File: config.mk
export PLATFORM = asap7
export DESIGN_NAME = apb_cmd_master
export DESIGN_NICKNAME = d
export VERILOG_FILES = /design/src/rtl/apb_cmd_pkg.sv /design/src/rtl/apb_cmd_fifo.sv /design/src/rtl/apb_cmd_master.sv
export SDC_FILE = /design/constraint.sdc
export NUM_CORES = 1
export LEC_CHECK = 0
export ABC_CLOCK_PERIOD_IN_PS = 260
export BUFFER_PORTS_ARGS = -buffer_cell BUFx4_ASAP7_75t_R
export CORE_MARGIN = 1
export CORE_UTILIZATION = 35
export CORNER = TC
export DETAILED_ROUTE_END_ITERATION = 12
export PLACE_DENSITY = 0.53
export SYNTH_ARGS = -nofsm -noshare
export SYNTH_HDL_FRONTEND = slang
export SYNTH_SLANG_ARGS = --single-unit
File: constraint.sdc
# times in ps, capacitances in fF
create_clock -name PCLK -period 260 [get_ports PCLK]
set_input_delay 52 -clock PCLK [delete_from_list [all_inputs] [get_ports PCLK]]
set_output_delay 52 -clock PCLK [all_outputs]
set_load 1 [all_outputs]
File: src/rtl/apb_cmd_pkg.sv
// Shared types and default sizes for the APB command requester.
// The FIFO entry layout is fixed by the default widths below.
package apb_cmd_pkg;

   localparam int CMD_DATA_W  = 8;
   localparam int CMD_ADDR_W  = 4;
   localparam int CMD_DEPTH   = 4;
   localparam int CMD_TIMEOUT = 16;

   typedef enum logic [1:0] {
      IDLE,
      SETUP,
      ACCESS
   } apb_state_e;

   typedef struct packed {
      logic                  write;
      logic [CMD_ADDR_W-1:0] addr;
      logic [CMD_DATA_W-1:0] wdata;
   } apb_cmd_t;

endpackage

File: src/rtl/apb_cmd_fifo.sv
// Command FIFO with extra-MSB pointers.
// A push into a full FIFO is refused even when a pop happens in the same cycle.
module apb_cmd_fifo
   import apb_cmd_pkg::*;
#(
   parameter int DEPTH = CMD_DEPTH
) (
   input  logic     i_clk,
   input  logic     i_rst_n,
   input  logic     i_push,
   input  apb_cmd_t i_cmd,
   input  logic     i_pop,
   output apb_cmd_t o_cmd,
   output logic     o_full,
   output logic     o_empty
);

   localparam int AW = $clog2(DEPTH);

   logic [AW:0] r_wr_ptr;
   logic [AW:0] r_rd_ptr;
   apb_cmd_t    r_mem [DEPTH];
   logic        w_wr;
   logic        w_rd;

   assign o_full  = (r_wr_ptr[AW] != r_rd_ptr[AW]) &&
                    (r_wr_ptr[AW-1:0] == r_rd_ptr[AW-1:0]);
   assign o_empty = (r_wr_ptr == r_rd_ptr);
   assign w_wr    = i_push && !o_full;
   assign w_rd    = i_pop && !o_empty;
   assign o_cmd   = r_mem[r_rd_ptr[AW-1:0]];

   always_ff @(posedge i_clk or negedge i_rst_n) begin
      if (!i_rst_n) begin
         r_wr_ptr <= '0;
         r_rd_ptr <= '0;
      end else begin
         if (w_wr) r_wr_ptr <= r_wr_ptr + 1'b1;
         if (w_rd) r_rd_ptr <= r_rd_ptr + 1'b1;
      end
   end

   always_ff @(posedge i_clk) begin
      if (w_wr) r_mem[r_wr_ptr[AW-1:0]] <= i_cmd;
   end

endmodule

File: src/rtl/apb_cmd_master.sv
// APB requester: queues read/write commands and runs each through SETUP/ACCESS.
// One registered response per command; stuck slaves are aborted after TIMEOUT waits.
module apb_cmd_master
   import apb_cmd_pkg::*;
#(
   parameter int DATA_W  = CMD_DATA_W,
   parameter int ADDR_W  = CMD_ADDR_W,
   parameter int DEPTH   = CMD_DEPTH,
   parameter int TIMEOUT = CMD_TIMEOUT
) (
   input  logic              PCLK,
   input  logic              PRESETn,
   input  logic              cmd_valid,
   output logic              cmd_ready,
   input  logic              cmd_write,
   input  logic [ADDR_W-1:0] cmd_addr,
   input  logic [DATA_W-1:0] cmd_wdata,
   output logic              rsp_valid,
   output logic              rsp_write,
   output logic [DATA_W-1:0] rsp_rdata,
   output logic              rsp_err,
   output logic              busy,
   output logic              PSELx,
   output logic              PENABLE,
   output logic              PWRITE,
   output logic [ADDR_W-1:0] PADDR,
   output logic [DATA_W-1:0] PWDATA,
   input  logic [DATA_W-1:0] PRDATA,
   input  logic              PREADY
);

   localparam int CW = $clog2(TIMEOUT + 1);

   apb_state_e        r_state;
   apb_state_e        w_next;
   logic [CW-1:0]     r_wait;
   logic              r_pwrite;
   logic [ADDR_W-1:0] r_paddr;
   logic [DATA_W-1:0] r_pwdata;
   logic              r_rsp_valid;
   logic              r_rsp_write;
   logic [DATA_W-1:0] r_rsp_rdata;
   logic              r_rsp_err;

   apb_cmd_t w_push_cmd;
   apb_cmd_t w_head;
   logic     w_full;
   logic     w_empty;
   logic     w_done;
   logic     w_abort;
   logic     w_pop;
   logic     w_psel;
   logic     w_penable;

   assign w_push_cmd = '{write: cmd_write, addr: cmd_addr, wdata: cmd_wdata};

   apb_cmd_fifo #(
      .DEPTH (DEPTH)
   ) u_fifo (
      .i_clk   (PCLK),
      .i_rst_n (PRESETn),
      .i_push  (cmd_valid),
      .i_cmd   (w_push_cmd),
      .i_pop   (w_pop),
      .o_cmd   (w_head),
      .o_full  (w_full),
      .o_empty (w_empty)
   );

   assign w_done  = (r_state == ACCESS) && PREADY;
   assign w_abort = (r_state == ACCESS) && !PREADY &&
                    (r_wait == CW'(TIMEOUT - 1));
   // An abort never pops: the queue waits for a fresh pass through IDLE.
   assign w_pop   = !w_empty && ((r_state == IDLE) || w_done);

   always_ff @(posedge PCLK or negedge PRESETn) begin
      if (!PRESETn) r_state <= IDLE;
      else          r_state <= w_next;
   end

   always_comb begin
      w_next = r_state;
      unique case (r_state)
         IDLE:    if (!w_empty) w_next = SETUP;
         SETUP:   w_next = ACCESS;
         ACCESS: begin
            if (w_done)       w_next = w_empty ? IDLE : SETUP;
            else if (w_abort) w_next = IDLE;
         end
         default: w_next = IDLE;
      endcase
   end

   always_comb begin
      w_psel    = 1'b0;
      w_penable = 1'b0;
      unique case (r_state)
         IDLE:    ;
         SETUP:   w_psel = 1'b1;
         ACCESS: begin
            w_psel    = 1'b1;
            w_penable = 1'b1;
         end
         default: ;
      endcase
   end

   always_ff @(posedge PCLK or negedge PRESETn) begin
      if (!PRESETn) begin
         r_pwrite <= 1'b0;
         r_paddr  <= '0;
         r_pwdata <= '0;
         r_wait   <= '0;
      end else begin
         if (w_pop) begin
            r_pwrite <= w_head.write;
            r_paddr  <= w_head.addr;
            r_pwdata <= w_head.wdata;
            r_wait   <= '0;
         end else if ((r_state == ACCESS) && !PREADY) begin
            r_wait   <= r_wait + 1'b1;
         end
      end
   end

   always_ff @(posedge PCLK or negedge PRESETn) begin
      if (!PRESETn) begin
         r_rsp_valid <= 1'b0;
         r_rsp_write <= 1'b0;
         r_rsp_rdata <= '0;
         r_rsp_err   <= 1'b0;
      end else begin
         r_rsp_valid <= w_done || w_abort;
         r_rsp_write <= (w_done || w_abort) && r_pwrite;
         r_rsp_rdata <= (w_done && !r_pwrite) ? PRDATA : '0;
         r_rsp_err   <= w_abort;
      end
   end

   assign cmd_ready = !w_full;
   assign busy      = !w_empty || (r_state != IDLE);
   assign PSELx     = w_psel;
   assign PENABLE   = w_penable;
   assign PWRITE    = r_pwrite;
   assign PADDR     = r_paddr;
   assign PWDATA    = r_pwdata;
   assign rsp_valid = r_rsp_valid;
   assign rsp_write = r_rsp_write;
   assign rsp_rdata = r_rsp_rdata;
   assign rsp_err   = r_rsp_err;

endmodule

File: asap7_excerpts/config.mk
# From asap7/config.mk (excerpt)
# The design's config.mk overrides what is set with ?=.
export DONT_USE_CELLS          = *x1p*_ASAP7* *xp*_ASAP7*
export DONT_USE_CELLS          += SDF* ICG*
export MIN_ROUTING_LAYER       ?= M2
export MIN_CLK_ROUTING_LAYER   ?= M4
export MAX_ROUTING_LAYER       ?= M7
File: asap7_excerpts/tech.lef
# From asap7/lef/asap7_tech_1x_201209.lef (excerpt)
LAYER M1
  TYPE ROUTING ;
  DIRECTION VERTICAL ;
  PITCH 0.036 ;
  WIDTH 0.018 ;
END M1
LAYER M2
  TYPE ROUTING ;
  DIRECTION HORIZONTAL ;
  WIDTH 0.018 ;
  PITCH 0.045 0.036 ;
END M2
LAYER M3
  TYPE ROUTING ;
  DIRECTION VERTICAL ;
  PITCH 0.036 ;
  WIDTH 0.018 ;
END M3
LAYER M4
  TYPE ROUTING ;
  DIRECTION HORIZONTAL ;
  PITCH 0.048 ;
  WIDTH 0.024 ;
END M4
LAYER M5
  TYPE ROUTING ;
  DIRECTION VERTICAL ;
  PITCH 0.048 ;
  WIDTH 0.024 ;
END M5
LAYER M6
  TYPE ROUTING ;
  DIRECTION HORIZONTAL ;
  PITCH 0.064 ;
  WIDTH 0.032 ;
END M6
LAYER M7
  TYPE ROUTING ;
  DIRECTION VERTICAL ;
  PITCH 0.064 ;
  WIDTH 0.032 ;
  TYPE ROUTING ;
  DIRECTION VERTICAL ;
END M7
# From asap7/lef/asap7sc7p5t_28_R_1x_220121a.lef (excerpt)
SITE asap7sc7p5t
  CLASS CORE ;
  SIZE 0.054 BY 0.270 ;
END asap7sc7p5t
File: asap7_excerpts/setRC.tcl
# From asap7/setRC.tcl (excerpt)
# Resistance in kohm and capacitance in fF, per um of wire. Final timing uses extracted values instead.
set_layer_rc -layer M2 -resistance 4.62311E-02 -capacitance 1.84542E-01
set_layer_rc -layer M3 -resistance 3.63251E-02 -capacitance 1.53955E-01
set_layer_rc -layer M4 -resistance 2.03083E-02 -capacitance 1.89434E-01
set_layer_rc -layer M5 -resistance 1.93005E-02 -capacitance 1.71593E-01
set_layer_rc -layer M6 -resistance 1.18619E-02 -capacitance 1.76146E-01
set_layer_rc -layer M7 -resistance 1.25311E-02 -capacitance 1.47030E-01
set_wire_rc -signal -resistance 3.23151E-02 -capacitance 1.73323E-01
set_wire_rc -clock -resistance 5.13971E-02 -capacitance 1.44549E-01
File: asap7_excerpts/cells.lib
/* Parts of the Liberty data used for synthesis and timing (excerpt, values as in the source).
   Cells: for some kinds of gate, the type with the most total area after synthesis (run 1). It also
   covers part of the worst setup path after layout (run 1). Delay tables are given for some arcs of
   that path, cut to the rows and columns near its slews and loads. Where several tables fit an
   arc's edges, the slowest sets its delay; tables that set no delay on this path are left out. All
   files have the units and conditions of the first. Everything else is left out. */
/* asap7/lib/NLDM/asap7sc7p5t_INVBUF_RVT_TT_nldm_220122.lib.gz */
library (asap7sc7p5t_INVBUF_RVT_TT_nldm_211120) {
  delay_model : table_lookup;
  capacitive_load_unit (1,ff);
  leakage_power_unit : "1pW";
  time_unit : "1ps";
  voltage_unit : "1V";
  nom_temperature : 25;
  nom_voltage : 0.7;
  operating_conditions (PVT_0P7V_25C) {
    process : 1;
    temperature : 25;
    voltage : 0.7;
  }
  lu_table_template (delay_template_7x7_x1) {
    variable_1 : input_net_transition;
    variable_2 : total_output_net_capacitance;
  }
  cell (BUFx4f_ASAP7_75t_R) {
    area : 0.11664;
    pin (Y) {
      direction : output;
      function : "A";
      max_capacitance : 184.32;
      timing () {
        related_pin : "A";
        timing_sense : positive_unate;
        timing_type : combinational;
        cell_fall (delay_template_7x7_x1) {
          index_1 ("10, 20");
          index_2 ("2.88, 5.76, 11.52");
          values ( \
            "19.3682, 22.2991, 27.5197", \
            "22.941, 25.9408, 31.1485" \
          );
        }
      }
    }
    pin (A) {
      direction : input;
      capacitance : 1.00419;
    }
  }
  cell (INVx1_ASAP7_75t_R) {
    area : 0.04374;
    leakage_power () {
      value : 51.1588;
    }
    pin (Y) {
      direction : output;
      function : "!A";
      max_capacitance : 46.08;
      timing () {
        related_pin : "A";
        timing_sense : negative_unate;
        timing_type : combinational;
        cell_fall (delay_template_7x7_x1) {
          index_1 ("10, 20");
          index_2 ("0.72, 1.44");
          values ( \
            "7.71302, 10.1596", \
            "10.1061, 13.3743" \
          );
        }
      }
    }
    pin (A) {
      direction : input;
      capacitance : 0.619928;
    }
  }
}
/* asap7/lib/NLDM/asap7sc7p5t_OA_RVT_TT_nldm_211120.lib.gz */
library (asap7sc7p5t_OA_RVT_TT_nldm_211120) {
  cell (OA21x2_ASAP7_75t_R) {
    area : 0.10206;
    leakage_power () {
      value : 177.822;
    }
    pin (Y) {
      direction : output;
      function : "(A1 * B) + (A2 * B)";
      max_capacitance : 92.16;
    }
    pin (A1) {
      direction : input;
      capacitance : 0.554684;
    }
    pin (A2) {
      direction : input;
      capacitance : 0.584891;
    }
    pin (B) {
      direction : input;
      capacitance : 0.572654;
    }
  }
}
/* asap7/lib/NLDM/asap7sc7p5t_SEQ_RVT_TT_nldm_220123.lib */
library (asap7sc7p5t_SEQ_RVT_TT_nldm_220123) {
  lu_table_template (delay_template_7x7) {
    variable_1 : input_net_transition;
    variable_2 : total_output_net_capacitance;
  }
  cell (DFFASRHQNx1_ASAP7_75t_R) {
    area : 0.37908;
    pin (QN) {
      direction : output;
      function : "IQN";
      max_capacitance : 46.08;
      timing () {
        related_pin : "CLK";
        timing_sense : non_unate;
        timing_type : rising_edge;
        cell_fall (delay_template_7x7) {
          index_1 ("20, 40, 80");
          index_2 ("0.72, 1.44, 2.88, 5.76");
          values ( \
            "57.3852, 63.2169, 72.3062, 85.7377", \
            "63.0432, 68.8819, 77.9739, 91.4094", \
            "71.2421, 77.1001, 86.1947, 99.6339" \
          );
        }
      }
    }
    pin (CLK) {
      direction : input;
      capacitance : 0.462899;
    }
    pin (D) {
      direction : input;
      capacitance : 0.561679;
    }
    pin (RESETN) {
      direction : input;
      capacitance : 0.73979;
    }
    pin (SETN) {
      direction : input;
      capacitance : 1.07945;
    }
    ff (IQN,IQNN) {
      clear : "!SETN";
      clocked_on : "CLK";
      next_state : "!D";
      preset : "!RESETN";
    }
  }
  cell (DFFHQNx1_ASAP7_75t_R) {
    area : 0.2916;
    leakage_power () {
      value : 229.737;
    }
    pin (QN) {
      direction : output;
      function : "IQN";
      max_capacitance : 46.08;
    }
    pin (CLK) {
      direction : input;
      capacitance : 0.474736;
    }
    pin (D) {
      direction : input;
      capacitance : 0.558822;
    }
    ff (IQN,IQNN) {
      clocked_on : "CLK";
      next_state : "!D";
    }
  }
}
/* asap7/lib/NLDM/asap7sc7p5t_SIMPLE_RVT_TT_nldm_211120.lib.gz */
library (asap7sc7p5t_SIMPLE_RVT_TT_nldm_211120) {
  lu_table_template (delay_template_7x7_x1) {
    variable_1 : input_net_transition;
    variable_2 : total_output_net_capacitance;
  }
  cell (AND3x1_ASAP7_75t_R) {
    area : 0.08748;
    pin (Y) {
      direction : output;
      function : "(A * B * C)";
      max_capacitance : 46.08;
      timing () {
        related_pin : "C";
        timing_sense : positive_unate;
        timing_type : combinational;
        cell_rise (delay_template_7x7_x1) {
          index_1 ("5, 10, 20");
          index_2 ("0.72, 1.44");
          values ( \
            "23.3016, 27.0503", \
            "24.2844, 28.0267", \
            "26.0358, 29.7683" \
          );
        }
      }
    }
    pin (A) {
      direction : input;
      capacitance : 0.589755;
    }
    pin (B) {
      direction : input;
      capacitance : 0.553015;
    }
    pin (C) {
      direction : input;
      capacitance : 0.55229;
    }
  }
  cell (NAND2x1_ASAP7_75t_R) {
    area : 0.08748;
    leakage_power () {
      value : 91.2355;
    }
    pin (Y) {
      direction : output;
      function : "(!A) + (!B)";
      max_capacitance : 46.08;
    }
    pin (A) {
      direction : input;
      capacitance : 0.990183;
    }
    pin (B) {
      direction : input;
      capacitance : 0.990331;
    }
  }
  cell (XNOR2x2_ASAP7_75t_R) {
    area : 0.16038;
    pin (Y) {
      direction : output;
      function : "(A * B) + (!A * !B)";
      max_capacitance : 92.16;
      timing () {
        related_pin : "B";
        timing_sense : negative_unate;
        timing_type : combinational;
        when : "!A";
        cell_rise (delay_template_7x7_x1) {
          index_1 ("5, 10, 20");
          index_2 ("1.44, 2.88");
          values ( \
            "28.2009, 31.5034", \
            "29.7374, 33.0178", \
            "32.7222, 36.0274" \
          );
        }
      }
    }
    pin (A) {
      direction : input;
      capacitance : 0.972655;
    }
    pin (B) {
      direction : input;
      capacitance : 0.940348;
    }
  }
}
Use of the excerpt's cells after synthesis (run 1)
{"cell": "DFFHQNx1", "count": 52, "area_um2": 15.163}
{"cell": "DFFASRHQNx1", "count": 37, "area_um2": 14.026}
{"cell": "OA21x2", "count": 54, "area_um2": 5.511}
{"cell": "NAND2x1", "count": 39, "area_um2": 3.412}
{"cell": "INVx1", "count": 75, "area_um2": 3.280}
{"cell": "AND3x1", "count": 16, "area_um2": 1.400}
{"cell": "XNOR2x2", "count": 5, "area_um2": 0.802}
{"cell": "BUFx4f", "count": 3, "area_um2": 0.350}
{"cell": "types not in the excerpt (24)", "count": 158, "area_um2": 16.854}
{"cell": "total", "count": 439, "area_um2": 60.799}

Slew, load and delay along the final worst setup path (run 1)
Loads are pin plus wire capacitance. Wire resistance can move a delay away from a plain table lookup.
{"block": "layout_path_start", "path_type": "register -> output", "launch_clk_at_ps": 66.4}
{"cell": "DFFASRHQNx1", "pins": "CLK->QN", "edges": "rise->fall", "wire_delay_in_ps": 0.0, "in_slew_ps": 29.4, "fanout": 2, "output_load_fF": 2.27, "cell_delay_ps": 71.1, "out_arrival_ps": 137.5}
{"cell": "BUFx6f", "pins": "A->Y", "edges": "fall->fall", "wire_delay_in_ps": 0.1, "in_slew_ps": 34.4, "fanout": 2, "output_load_fF": 1.54, "cell_delay_ps": 24.5, "out_arrival_ps": 162.2}
{"cell": "XNOR2x2", "pins": "B->Y", "edges": "fall->rise", "wire_delay_in_ps": 0.1, "in_slew_ps": 7.3, "fanout": 2, "output_load_fF": 1.50, "cell_delay_ps": 29.0, "out_arrival_ps": 191.3}
{"cell": "AND3x1", "pins": "A->Y", "edges": "rise->rise", "wire_delay_in_ps": 0.1, "in_slew_ps": 13.1, "fanout": 1, "output_load_fF": 1.12, "cell_delay_ps": 26.1, "out_arrival_ps": 217.5}
{"cell": "AND3x1", "pins": "C->Y", "edges": "rise->rise", "wire_delay_in_ps": 0.1, "in_slew_ps": 16.8, "fanout": 1, "output_load_fF": 0.68, "cell_delay_ps": 25.2, "out_arrival_ps": 242.9}
{"cell": "INVx1", "pins": "A->Y", "edges": "rise->fall", "wire_delay_in_ps": 0.0, "in_slew_ps": 12.2, "fanout": 1, "output_load_fF": 1.29, "cell_delay_ps": 10.3, "out_arrival_ps": 253.2}
{"cell": "BUFx4f", "pins": "A->Y", "edges": "fall->fall", "wire_delay_in_ps": 0.1, "in_slew_ps": 12.0, "fanout": 1, "output_load_fF": 1.43, "cell_delay_ps": 18.6, "out_arrival_ps": 271.9}
{"block": "layout_capture", "t_arrival_ps": 272.1, "required_ps": 208.0, "path_slack_ps": -64.1}

==> metrics.yaml, run 1 <==
dpl_worst_slack_ps: -2.47
power_density_nw_per_um2: 31800
drt_iter0_drc: 102
crit_required_ps: 208
power.switching_uw: 856
synth_compound_area_frac: 0.184
synth_async_sr_flop_share: 0.416
die_w_um: 15.2
slew_headroom: 0.656
m2_usage: 0.166
grt_pass1_vias: 3797
fill_cells: 878
core_area_um2: 170
power_frac_comb: 0.562
rsz0062_at_grt: "true"
worstSkewPairLatency_ps: 66
fin_crit_sh: 1.25
floorplan.initialDensity: 0.358
drc: 0
worst_clock_skew_ps: 5.06
area_growth_pct: 25.4
rows: 48
hold_viol_final: 0
setup_viol: 36
port_buffers: 52
power_mw: 2.42
via_per_inst: 6.52
ir_worst_vdd_mv: 8.57
wl_per_cell_um: 1.96
tightest_slew_ps: 110
synthDistinctLibCells: 32
ys_seq_area_frac: 0.480
syn-cell-area_um2: 60.8
finalWirelength_um: 1290
yosys_warnings: 1
clkTransAtPathRegs_ps: 29
crit_type: "reg -> out"
dpl.hpwl_um: 822
synth_common_cells: "INVx1 (75), OA21x2 (54), DFFHQNx1 (52)"
gp_congestion: 0.526
fin_ws_ps: -64.1
drtAntennaViolNets: 0
cp.arrival_ps: 272
cellLeakagePower_nw: 60.5
cp-start-kind: "flip-flop"
fin_hold_ws_ps: 5.63
synth_area_per_cell_um2: 0.138
violations: "setup timing"
grt_use_total: 0.0670
drive_above_1_share: 0.425
ys.flop_type: "DFFHQNx1"
final_util: 0.448
yosys.area_share.simple: 0.200
drv_slew: 0
grt_first_pass_wirelength_um: 1940
cts_max_path_buffers: 2
design_area_um2: 76.2
dr.pass1.iters: 4
postSynthCellCount: 439
grt_overflow: 0
seq_power_share: 0.322
placed_cell_area_um2: 70.0
clkPwrFrac: 0.117
num_antenna_cells: 0
gr-usage-m4: 0.0212
synth_top_area_share: 0.249
final_net_count: 585
finalCriticalPeriod_ps: 324
synthAdderAreaFrac: 0
yosysTopAreaCell: "DFFHQNx1"
cts_buffers: 9
min_path_type: "in -> reg"
cp_max_fo: 2
grt_max_degree: 56
status: "complete, but fails checks"
fmax_ghz: 3.09
vias: 4308
io-pin-count: 53
die_area_um2: 230
m3_usage: 0.121
die_y_um: 15.2
crit_path_end_kind: "output port"
yosysMostFrequentCell: "INVx1"
synth-seq-cells: 89
intPower_mw: 1.56
synthXorXnorAreaFrac: 0.0321
cts-root-buf: "BUFx4"
cts_tree: "done"
synth_area_leaders: "DFFHQNx1 (25%), DFFASRHQNx1 (23%), OA21x2 (9.1%)"
grt-busiest-layer: "M2"
cts_max_level: 3
clock_sinks: 89
synth_comb_area_leader: "simple AND/OR/NAND/NOR gates"
maxCapViolCount: 0
swShare: 0.354
==> worst max-delay path, cell delays in order (launching register included) <==
cell         delay, ps
DFFASRHQNx1         71
BUFx6f              25
XNOR2x2             29
AND3x1              26
AND3x1              25
INVx1               10
BUFx4f              19
==> cells by family after synthesis <==
group,Yosys count
AOI/OAI and AO/OA,102
other,1
and+or+nand+nor,126
xor gates and xnor gates,12
DFF,89
buffers and inverters,109
==> layout by cell type (no fill, tap or decap), types with 8 or more instances in the layout <==
| cell type | instances |
|---|---|
| BUFx6f | 21 |
| DFFASRHQNx1 | 37 |
| BUFx2 | 9 |
| BUFx3 | 26 |
| AND3x1 | 16 |
| OR3x1 | 16 |
| OA211x2 | 26 |
| AND5x1 | 12 |
| BUFx4 | 57 |
| OA21x2 | 54 |
| AO21x2 | 8 |
| INVx1 | 72 |
| NAND2x1 | 37 |
| TIEHIx1 | 37 |
| OR4x1 | 26 |
| DFFHQNx1 | 52 |
==> timing repair <==
action	in CTS	in global routing
gates resized for setup	10	23
cloned	1	8
setup buffers	11	7
hold buffers	1	7
endpoints found under the setup margin	39	59
endpoints found under the hold margin	33	7
pin swaps	7	27
==> path summary, 6_finish.rpt <==
path | from | end | slack (ps) | cells past startpoint
hold reg to reg | u_fifo.r_mem[2][0] | u_fifo.r_mem[2][0] | 55 | 1
min in group asynchronous | PRESETn | PADDR[2] | 9 | 2
hold / removal | PRDATA[4] | rsp_rdata[4] | 6 | 2
setup reg to reg | u_fifo.r_rd_ptr[1] | u_fifo.r_mem[3][12] | -10 | 7
max in group asynchronous | PRESETn | rsp_write | 217 | 2
setup / recovery | u_fifo.r_wr_ptr[2] | busy | -64 | 6
==> per-layer routing <==
| layer | wire length [um] | up-vias |
|---|---|---|
| M1 | - | 1682 |
| M3 | 578 | 199 |
| M6 | 0 | 0 |
| M5 | 34 | 0 |
| M7 | 0 | - |
| M4 | 108 | 34 |
| M2 | 572 | 2393 |
==> registers in the layout (all words and copies together), names as in the netlist <==
register / flops
rsp_err: 1
rsp_rdata: 8
u_fifo.r_rd_ptr: 3
u_fifo.r_wr_ptr: 3
PWRITE: 1
u_fifo.r_mem: 52
PWDATA: 8
PADDR: 4
r_wait: 5
rsp_write: 1
rsp_valid: 1
r_state: 2
==> power by group through the flow <==
| stage | clock, mW | sequential [mW] | combinational, mW |
|---|---|---|---|
| floorplan | 0 | 0.787 | 0.980 |
| global placement | 0 | 0.804 | 1.18 |
| detailed placement | 0 | 0.804 | 1.19 |
| CTS | 0.286 | 0.779 | 1.27 |
| global route | 0.299 | 0.789 | 1.42 |
| finish | 0.282 | 0.779 | 1.36 |
==> cell type report <==
| class | instances | area (um2) | share of cell area |
|---|---|---|---|
| Inverter | 75 | 3.32 | 0.0436 |
| Sequential cell | 89 | 29.2 | 0.383 |
| Timing Repair Buffer | 106 | 11.2 | 0.147 |
| Clock buffer | 11 | 1.56 | 0.0205 |
| Clock inverter | 5 | 0.904 | 0.0119 |
| Tap cell | 96 | 2.80 | 0.0367 |
| Multi-Input combinational cell | 242 | 25.6 | 0.336 |
| Tie cell | 37 | 1.62 | 0.0212 |
==> metrics by stage <==
step	instances	setup TNS, ps
floorplan	475	-19.3
global placement	610	0
detailed placement	610	-8.52
CTS	639	-126
global route	661	-620
finish	661	-333
Note: power is estimated with default switching activity, not from simulation.
==> run 2: changes to the inputs <==
--- a/config.mk
+++ b/config.mk
@@ -8,10 +8,10 @@
 export ABC_CLOCK_PERIOD_IN_PS = 260
 export BUFFER_PORTS_ARGS = -buffer_cell BUFx4_ASAP7_75t_R
 export CORE_MARGIN = 1
-export CORE_UTILIZATION = 35
+export CORE_UTILIZATION = 53
 export CORNER = TC
 export DETAILED_ROUTE_END_ITERATION = 12
-export PLACE_DENSITY = 0.53
+export PLACE_DENSITY = 0.75
 export SYNTH_ARGS = -nofsm -noshare
 export SYNTH_HDL_FRONTEND = slang
 export SYNTH_SLANG_ARGS = --single-unit
==> metrics.yaml, run 2 (synthesis results as in run 1) <==
dr.pass1.iters: 3  # was 4
grt_pass1_vias: 3891  # was 3797
num_antenna_cells: 0  # unchanged
rows: 39  # was 48
ir_worst_vdd_mv: 14.3  # was 8.57 mV
die_y_um: 12.7  # was 15.2 um
crit_path_end_kind: "output port"  # unchanged
largest_register_ffs: 52  # unchanged
cts_max_level: 3  # unchanged
maxCapViolCount: 0  # unchanged
drtAntennaViolNets: 0  # unchanged
die_w_um: 12.7  # was 15.2 um
crit_chain: "XNOR2x2 -> AND3x1 -> AND3x1 -> INVx1 -> BUFx4f"  # was BUFx6f -> XNOR2x2 -> AND3x1 -> AND3x1 -> INVx1 -> BUFx4f
via_per_inst: 6.85  # was 6.52
design_area_um2: 74.4  # was 76.2 um2
final_util: 0.664  # was 0.448
floorplan.initialDensity: 0.543  # was 0.358
grt_overflow: 0  # unchanged
most-common-layout-cells: "INVx1 (72), BUFx4 (57), OA21x2 (54)"  # unchanged
port_buffers: 52  # unchanged
fin_crit_sh: 1.19  # was 1.25
cts_max_path_buffers: 2  # unchanged
die_area_um2: 162  # was 230 um2
cp_max_fo: 3  # was 2
cp.arrival_ps: 257  # was 272 ps
clock_sinks: 89  # unchanged
cts_buffers: 9  # unchanged
drt_iter0_drc: 58  # was 102
vias: 4316  # was 4308
finalCriticalPeriod_ps: 309  # was 324 ps
cp-start-kind: "flip-flop"  # unchanged
drc: 0  # unchanged
grt_first_pass_wirelength_um: 1840  # was 1940 um
min_path_type: "in -> reg"  # unchanged
core_area_um2: 112  # was 170 um2
grt_use_total: 0.0876  # was 0.0670
setup_viol: 24  # was 36
hold_viol_final: 0  # unchanged
fin_hold_ws_ps: 5.62  # was 5.63 ps
power_density_nw_per_um2: 31900  # was 31800 nW/um2
dpl.hpwl_um: 782  # was 822 um
final_common_cell: "INVx1"  # unchanged
slew_headroom: 0.639  # was 0.656
clkTransAtPathRegs_ps: 28  # was 29 ps
final_net_count: 572  # was 585
drive_above_1_share: 0.415  # was 0.425
wl_per_cell_um: 1.86  # was 1.96 um
fmax_ghz: 3.24  # was 3.09 GHz
gp_congestion: 0.536  # was 0.526
tightest_slew_ps: 116  # was 110 ps
crit_required_ps: 208  # about the same
power_mw: 2.37  # was 2.42 mW
status: "complete, but fails checks"  # unchanged
cellLeakagePower_nw: 59.5  # was 60.5 nW
drv_slew: 0  # unchanged
io-pin-count: 53  # unchanged
cts-root-buf: "BUFx4"  # unchanged
crit_type: "reg -> out"  # unchanged
fill_cells: 550  # was 878
cpMaxStageDelayCell: "DFFASRHQNx1"  # unchanged
violations: "setup timing"  # unchanged
setup_tns_ps: -180  # was -333 ps
area_growth_pct: 22.3  # was 25.4%
cts_tree: "done"  # unchanged
worstSkewPairLatency_ps: 65  # was 66 ps
worst_clock_skew_ps: 4.40  # was 5.06 ps
crit_top_cell: "AND3x1"  # unchanged
placed_cell_area_um2: 69.2  # was 70.0 um2
rsz0062_at_grt: "true"  # unchanged
finalWirelength_um: 1170  # was 1290 um
grt_max_degree: 41  # was 56
cpPeakStageDelay_ps: 74  # was 71 ps
fin_ws_ps: -48.7  # was -64.1 ps
==> run 2: cell types whose count changed in the layout (fill, tap and decap cells not counted), sizes merged <==
cell	change
AND4	-2
CKINVDC	-2
BUF	-9
==> run 2: critical path: cells and delay by family (launching register included) <==
| kind | cells | cell delay, ps |
|---|---|---|
| XOR/XNOR | 1 | 38 |
| flip-flops | 1 | 74 |
| buffers and inverters | 2 | 27 |
| AND/OR/NAND/NOR | 2 | 51 |
==> run 2: layout make-up <==
cell class	count	area (um2)	share of cell area
sequential	89	29.2	0.393
multi-input combinational	240	25.8	0.347
timing repair buffer	95	10.3	0.139
inverter	75	3.34	0.0449
tap	78	2.27	0.0306
tie	37	1.62	0.0218
clock buffer	13	1.55	0.0208
clock inverter	3	0.262	0.00353
==> run 2: repair_timing <==
item	CTS	global route
setup buffers	12	7
gates resized for setup	9	25
pin swaps	5	33
hold buffers	1	0
gates cloned	0	3
setup endpoints to repair	57	44
hold endpoints to repair	5	0
==> run 2: path summary, 6_finish.rpt <==
path	start	endpoint	slack, ps	depth (start not counted)
setup / recovery	u_fifo.r_rd_ptr[2]	busy	-49	5
hold / removal	PRDATA[6]	rsp_rdata[6]	6	2
setup reg to reg	u_fifo.r_wr_ptr[1]	u_fifo.r_mem[2][6]	-13	7
hold reg to reg	u_fifo.r_mem[2][0]	u_fifo.r_mem[2][0]	54	1
max in group asynchronous	PRESETn	u_fifo.r_rd_ptr[1]	217	2
min in group asynchronous	PRESETn	r_state[1]	13	2
==> run 2: stage by stage <==
step / cells / setup WS (ps)
detailed placement: 592 / -9.05
finish: 630 / -48.7
global route: 630 / -58.1
global placement: 592 / -4.80
floorplan: 475 / -2.14
CTS: 621 / -53.2
==> run 2: layer usage <==
| metal | routed length (um) | track usage |
|---|---|---|
| M7 | 0 | 0 |
| M4 | 127 | 0.0278 |
| M3 | 564 | 0.173 |
| M6 | 0 | 0 |
| M2 | 454 | 0.206 |
| M5 | 24 | 0.0237 |
==> run 2: where the power goes <==
| part | switching [mW] | internal (mW) | leakage [nW] |
|---|---|---|---|
| clock network | 0.137 | 0.114 | 2.23 |
| registers | 0.0889 | 0.691 | 18.0 |
| logic | 0.605 | 0.736 | 39.3 |
==> run 3: changes to the inputs <==
--- a/config.mk
+++ b/config.mk
@@ -5,10 +5,11 @@
 export SDC_FILE = /design/constraint.sdc
 export NUM_CORES = 1
 export LEC_CHECK = 0
+export ABC_AREA = 1
 export ABC_CLOCK_PERIOD_IN_PS = 260
 export BUFFER_PORTS_ARGS = -buffer_cell BUFx4_ASAP7_75t_R
 export CORE_MARGIN = 1
-export CORE_UTILIZATION = 53
+export CORE_UTILIZATION = 54
 export CORNER = TC
 export DETAILED_ROUTE_END_ITERATION = 12
 export PLACE_DENSITY = 0.75
==> metrics.yaml, run 3 <==
wl_per_cell_um: 1.82  # was 1.86 um
die_w_um: 13.2  # was 12.7 um
fmax_ghz: 3.36  # was 3.24 GHz
slew_headroom: 0.715  # was 0.639
worstSkewPairLatency_ps: 65  # about the same
synth_top_area_share: 0.223  # was 0.249
drive_above_1_share: 0.268  # was 0.415
syn-cell-area_um2: 68.1  # was 60.8 um2
min_path_type: "in -> reg"  # unchanged
cts_max_path_buffers: 2  # unchanged
finalWirelength_um: 1280  # was 1170 um
clock_sinks: 89  # unchanged
setup_viol: 57  # was 24
grt_overflow: 0  # unchanged
grt_use_total: 0.0878  # was 0.0876
yosys_warnings: 1  # unchanged
rsz0062_at_grt: "true"  # unchanged
finalCriticalPeriod_ps: 297  # was 309 ps
die_area_um2: 175  # was 162 um2
hold_viol_final: 0  # unchanged
crit_type: "reg -> out"  # unchanged
gp_congestion: 0.549  # was 0.536
fill_cells: 627  # was 550
synth_async_sr_flop_share: 0.416  # unchanged
grt_pass1_vias: 4193  # was 3891
cts-root-buf: "BUFx4"  # unchanged
cp_max_fo: 3  # unchanged
yosysTopAreaCell: "DFFHQNx1"  # unchanged
synth_common_cells: "AO21x1 (81), INVx1 (77), DFFHQNx1 (52)"  # was INVx1 (75), OA21x2 (54), DFFHQNx1 (52)
cp.arrival_ps: 245  # was 257 ps
core_area_um2: 124  # was 112 um2
yosysMostFrequentCell: "AO21x1"  # was INVx1
final_common_cell: "AO21x1"  # was INVx1
ir_worst_vdd_mv: 18.3  # was 14.3 mV
cp-start-kind: "flip-flop"  # unchanged
area_growth_pct: 20.9  # was 22.3%
clkTransAtPathRegs_ps: 27  # was 28 ps
dpl.hpwl_um: 896  # was 782 um
fin_ws_ps: -37.4  # was -48.7 ps
violations: "setup timing"  # unchanged
most-common-layout-cells: "AO21x1 (81), INVx1 (74), BUFx4 (59)"  # was INVx1 (72), BUFx4 (57), OA21x2 (54)
die_y_um: 13.2  # was 12.7 um
via_per_inst: 6.47  # was 6.85
cts_max_level: 3  # unchanged
placed_cell_area_um2: 77.3  # was 69.2 um2
io-pin-count: 53  # unchanged
num_antenna_cells: 0  # unchanged
drt_iter0_drc: 103  # was 58
synth_area_leaders: "DFFHQNx1 (22%), DFFASRHQNx1 (21%), AO21x1 (10%)"  # was DFFHQNx1 (25%), DFFASRHQNx1 (23%), OA21x2 (9.1%)
cts_tree: "done"  # unchanged
grt_max_degree: 38  # was 41
final_net_count: 640  # was 572
synthDistinctLibCells: 30  # was 32
design_area_um2: 82.3  # was 74.4 um2
largest_register_ffs: 52  # unchanged
ys_seq_area_frac: 0.429  # was 0.480
status: "complete, but fails checks"  # unchanged
drv_slew: 0  # unchanged
tightest_slew_ps: 91.1  # was 116 ps
drtAntennaViolNets: 0  # unchanged
rows: 41  # was 39
floorplan.initialDensity: 0.550  # was 0.543
cellLeakagePower_nw: 62.7  # was 59.5 nW
setup_tns_ps: -1484  # was -180 ps
grt_first_pass_wirelength_um: 2030  # was 1840 um
power_mw: 2.64  # was 2.37 mW
port_buffers: 52  # unchanged
ys.flop_type: "DFFHQNx1"  # unchanged
vias: 4542  # was 4316
postSynthCellCount: 494  # was 439
synth-seq-cells: 89  # unchanged
crit_path_end_kind: "output port"  # unchanged
cts_buffers: 9  # unchanged
maxCapViolCount: 0  # unchanged
power_density_nw_per_um2: 32100  # was 31900 nW/um2
drc: 0  # unchanged
fin_crit_sh: 1.14  # was 1.19
dr.pass1.iters: 3  # unchanged
crit_required_ps: 208  # about the same
synth_area_per_cell_um2: 0.138  # about the same
worst_clock_skew_ps: 4.36  # was 4.40 ps
regArea_um2: 29.2  # unchanged
multi_input_area_um2: 32.0  # was 25.8 um2
==> run 3: cell count changes in the layout (fill, tap and decap cells not counted), moves of 9 or more <==
| cell | previous run | this run |
|---|---|---|
| OR4x1 | 26 | 1 |
| AND5x1 | 9 | 0 |
| NAND3x1 | 1 | 27 |
| NOR2x2 | 0 | 12 |
| NOR2x1 | 3 | 23 |
| AND3x4 | 0 | 10 |
| OA21x2 | 54 | 4 |
| AO21x1 | 6 | 81 |
| OA211x2 | 26 | 0 |
| OAI21x1 | 2 | 40 |
==> run 3: kinds of logic after synthesis <==
logic type | share of synthesized area
AND/OR/NAND/NOR | 0.252
other | 0.000642
flip-flops | 0.429
buffers and inverters | 0.102
XOR/XNOR | 0.0289
AO/OA/AOI/OAI | 0.188
==> run 3: stage by stage <==
stage | instances | hold WS (ps) | worst slack (ps) | utilization
after floorplan | 530 | 30.8 | -1.21 | -
after global placement | 662 | 62.8 | -8.22 | 0.624
after detailed placement | 662 | 64.3 | -12.9 | 0.624
after CTS | 689 | 6.17 | -36.3 | 0.649
after global routing | 702 | 2.32 | -44.7 | 0.665
final | 702 | 7.42 | -37.4 | 0.665
==> run 3: timing repair <==
action	CTS	global route
gates cloned	2	5
pin swaps	21	24
setup endpoints to repair	40	68
setup buffers	9	8
hold buffers	1	0
hold endpoints to repair	1	0
gates resized for setup	12	24
==> run 3: critical path, cell delays in order, from the launching register on <==
cell,delay [ps]
DFFASRHQNx1,76
XNOR2x1,29
NAND2x1,16
OR4x1,38
BUFx4f,21
==> run 3: cell type report <==
type                            count  share of cell area
Clock inverter                      4             0.00354
Multi-Input combinational cell    293               0.389
Tap cell                           82              0.0290
Timing Repair Buffer              107               0.145
Inverter                           78              0.0427
Sequential cell                    89               0.355
Tie cell                           37              0.0197
Clock buffer                       12              0.0175
==> run 3: power breakdown <==
part	total [mW]	switching [mW]	internal, mW
Combinational	1.60	0.816	0.779
Clock	0.248	0.140	0.108
Sequential	0.802	0.111	0.691
==> run 3: final timing paths <==
path                            slack (ps)           startpoint  cells after the start                   to
worst max-delay path                   -37   u_fifo.r_wr_ptr[1]                      4                 busy
worst min-delay path                     7            PRDATA[0]                      2         rsp_rdata[0]
worst max register to register         -34   u_fifo.r_wr_ptr[0]                      7   u_fifo.r_wr_ptr[1]
worst min register to register          63  u_fifo.r_mem[0][11]                      3  u_fifo.r_mem[0][11]
max in group asynchronous              217              PRESETn                      2               PWRITE
min in group asynchronous               13              PRESETn                      2            PWDATA[1]
==> run 3: per-layer routing <==
metal / routed length [um] / vias to the layer above / share of wire / GRT usage
M1: - / 1772 / - / -
M2: 534 / 2498 / 0.42 / 0.224
M3: 616 / 248 / 0.48 / 0.165
M4: 104 / 24 / 0.081 / 0.0198
M5: 23 / 0 / 0.018 / 0.0242
M6: 0 / 0 / 0 / 0
M7: 0 / - / 0 / 0
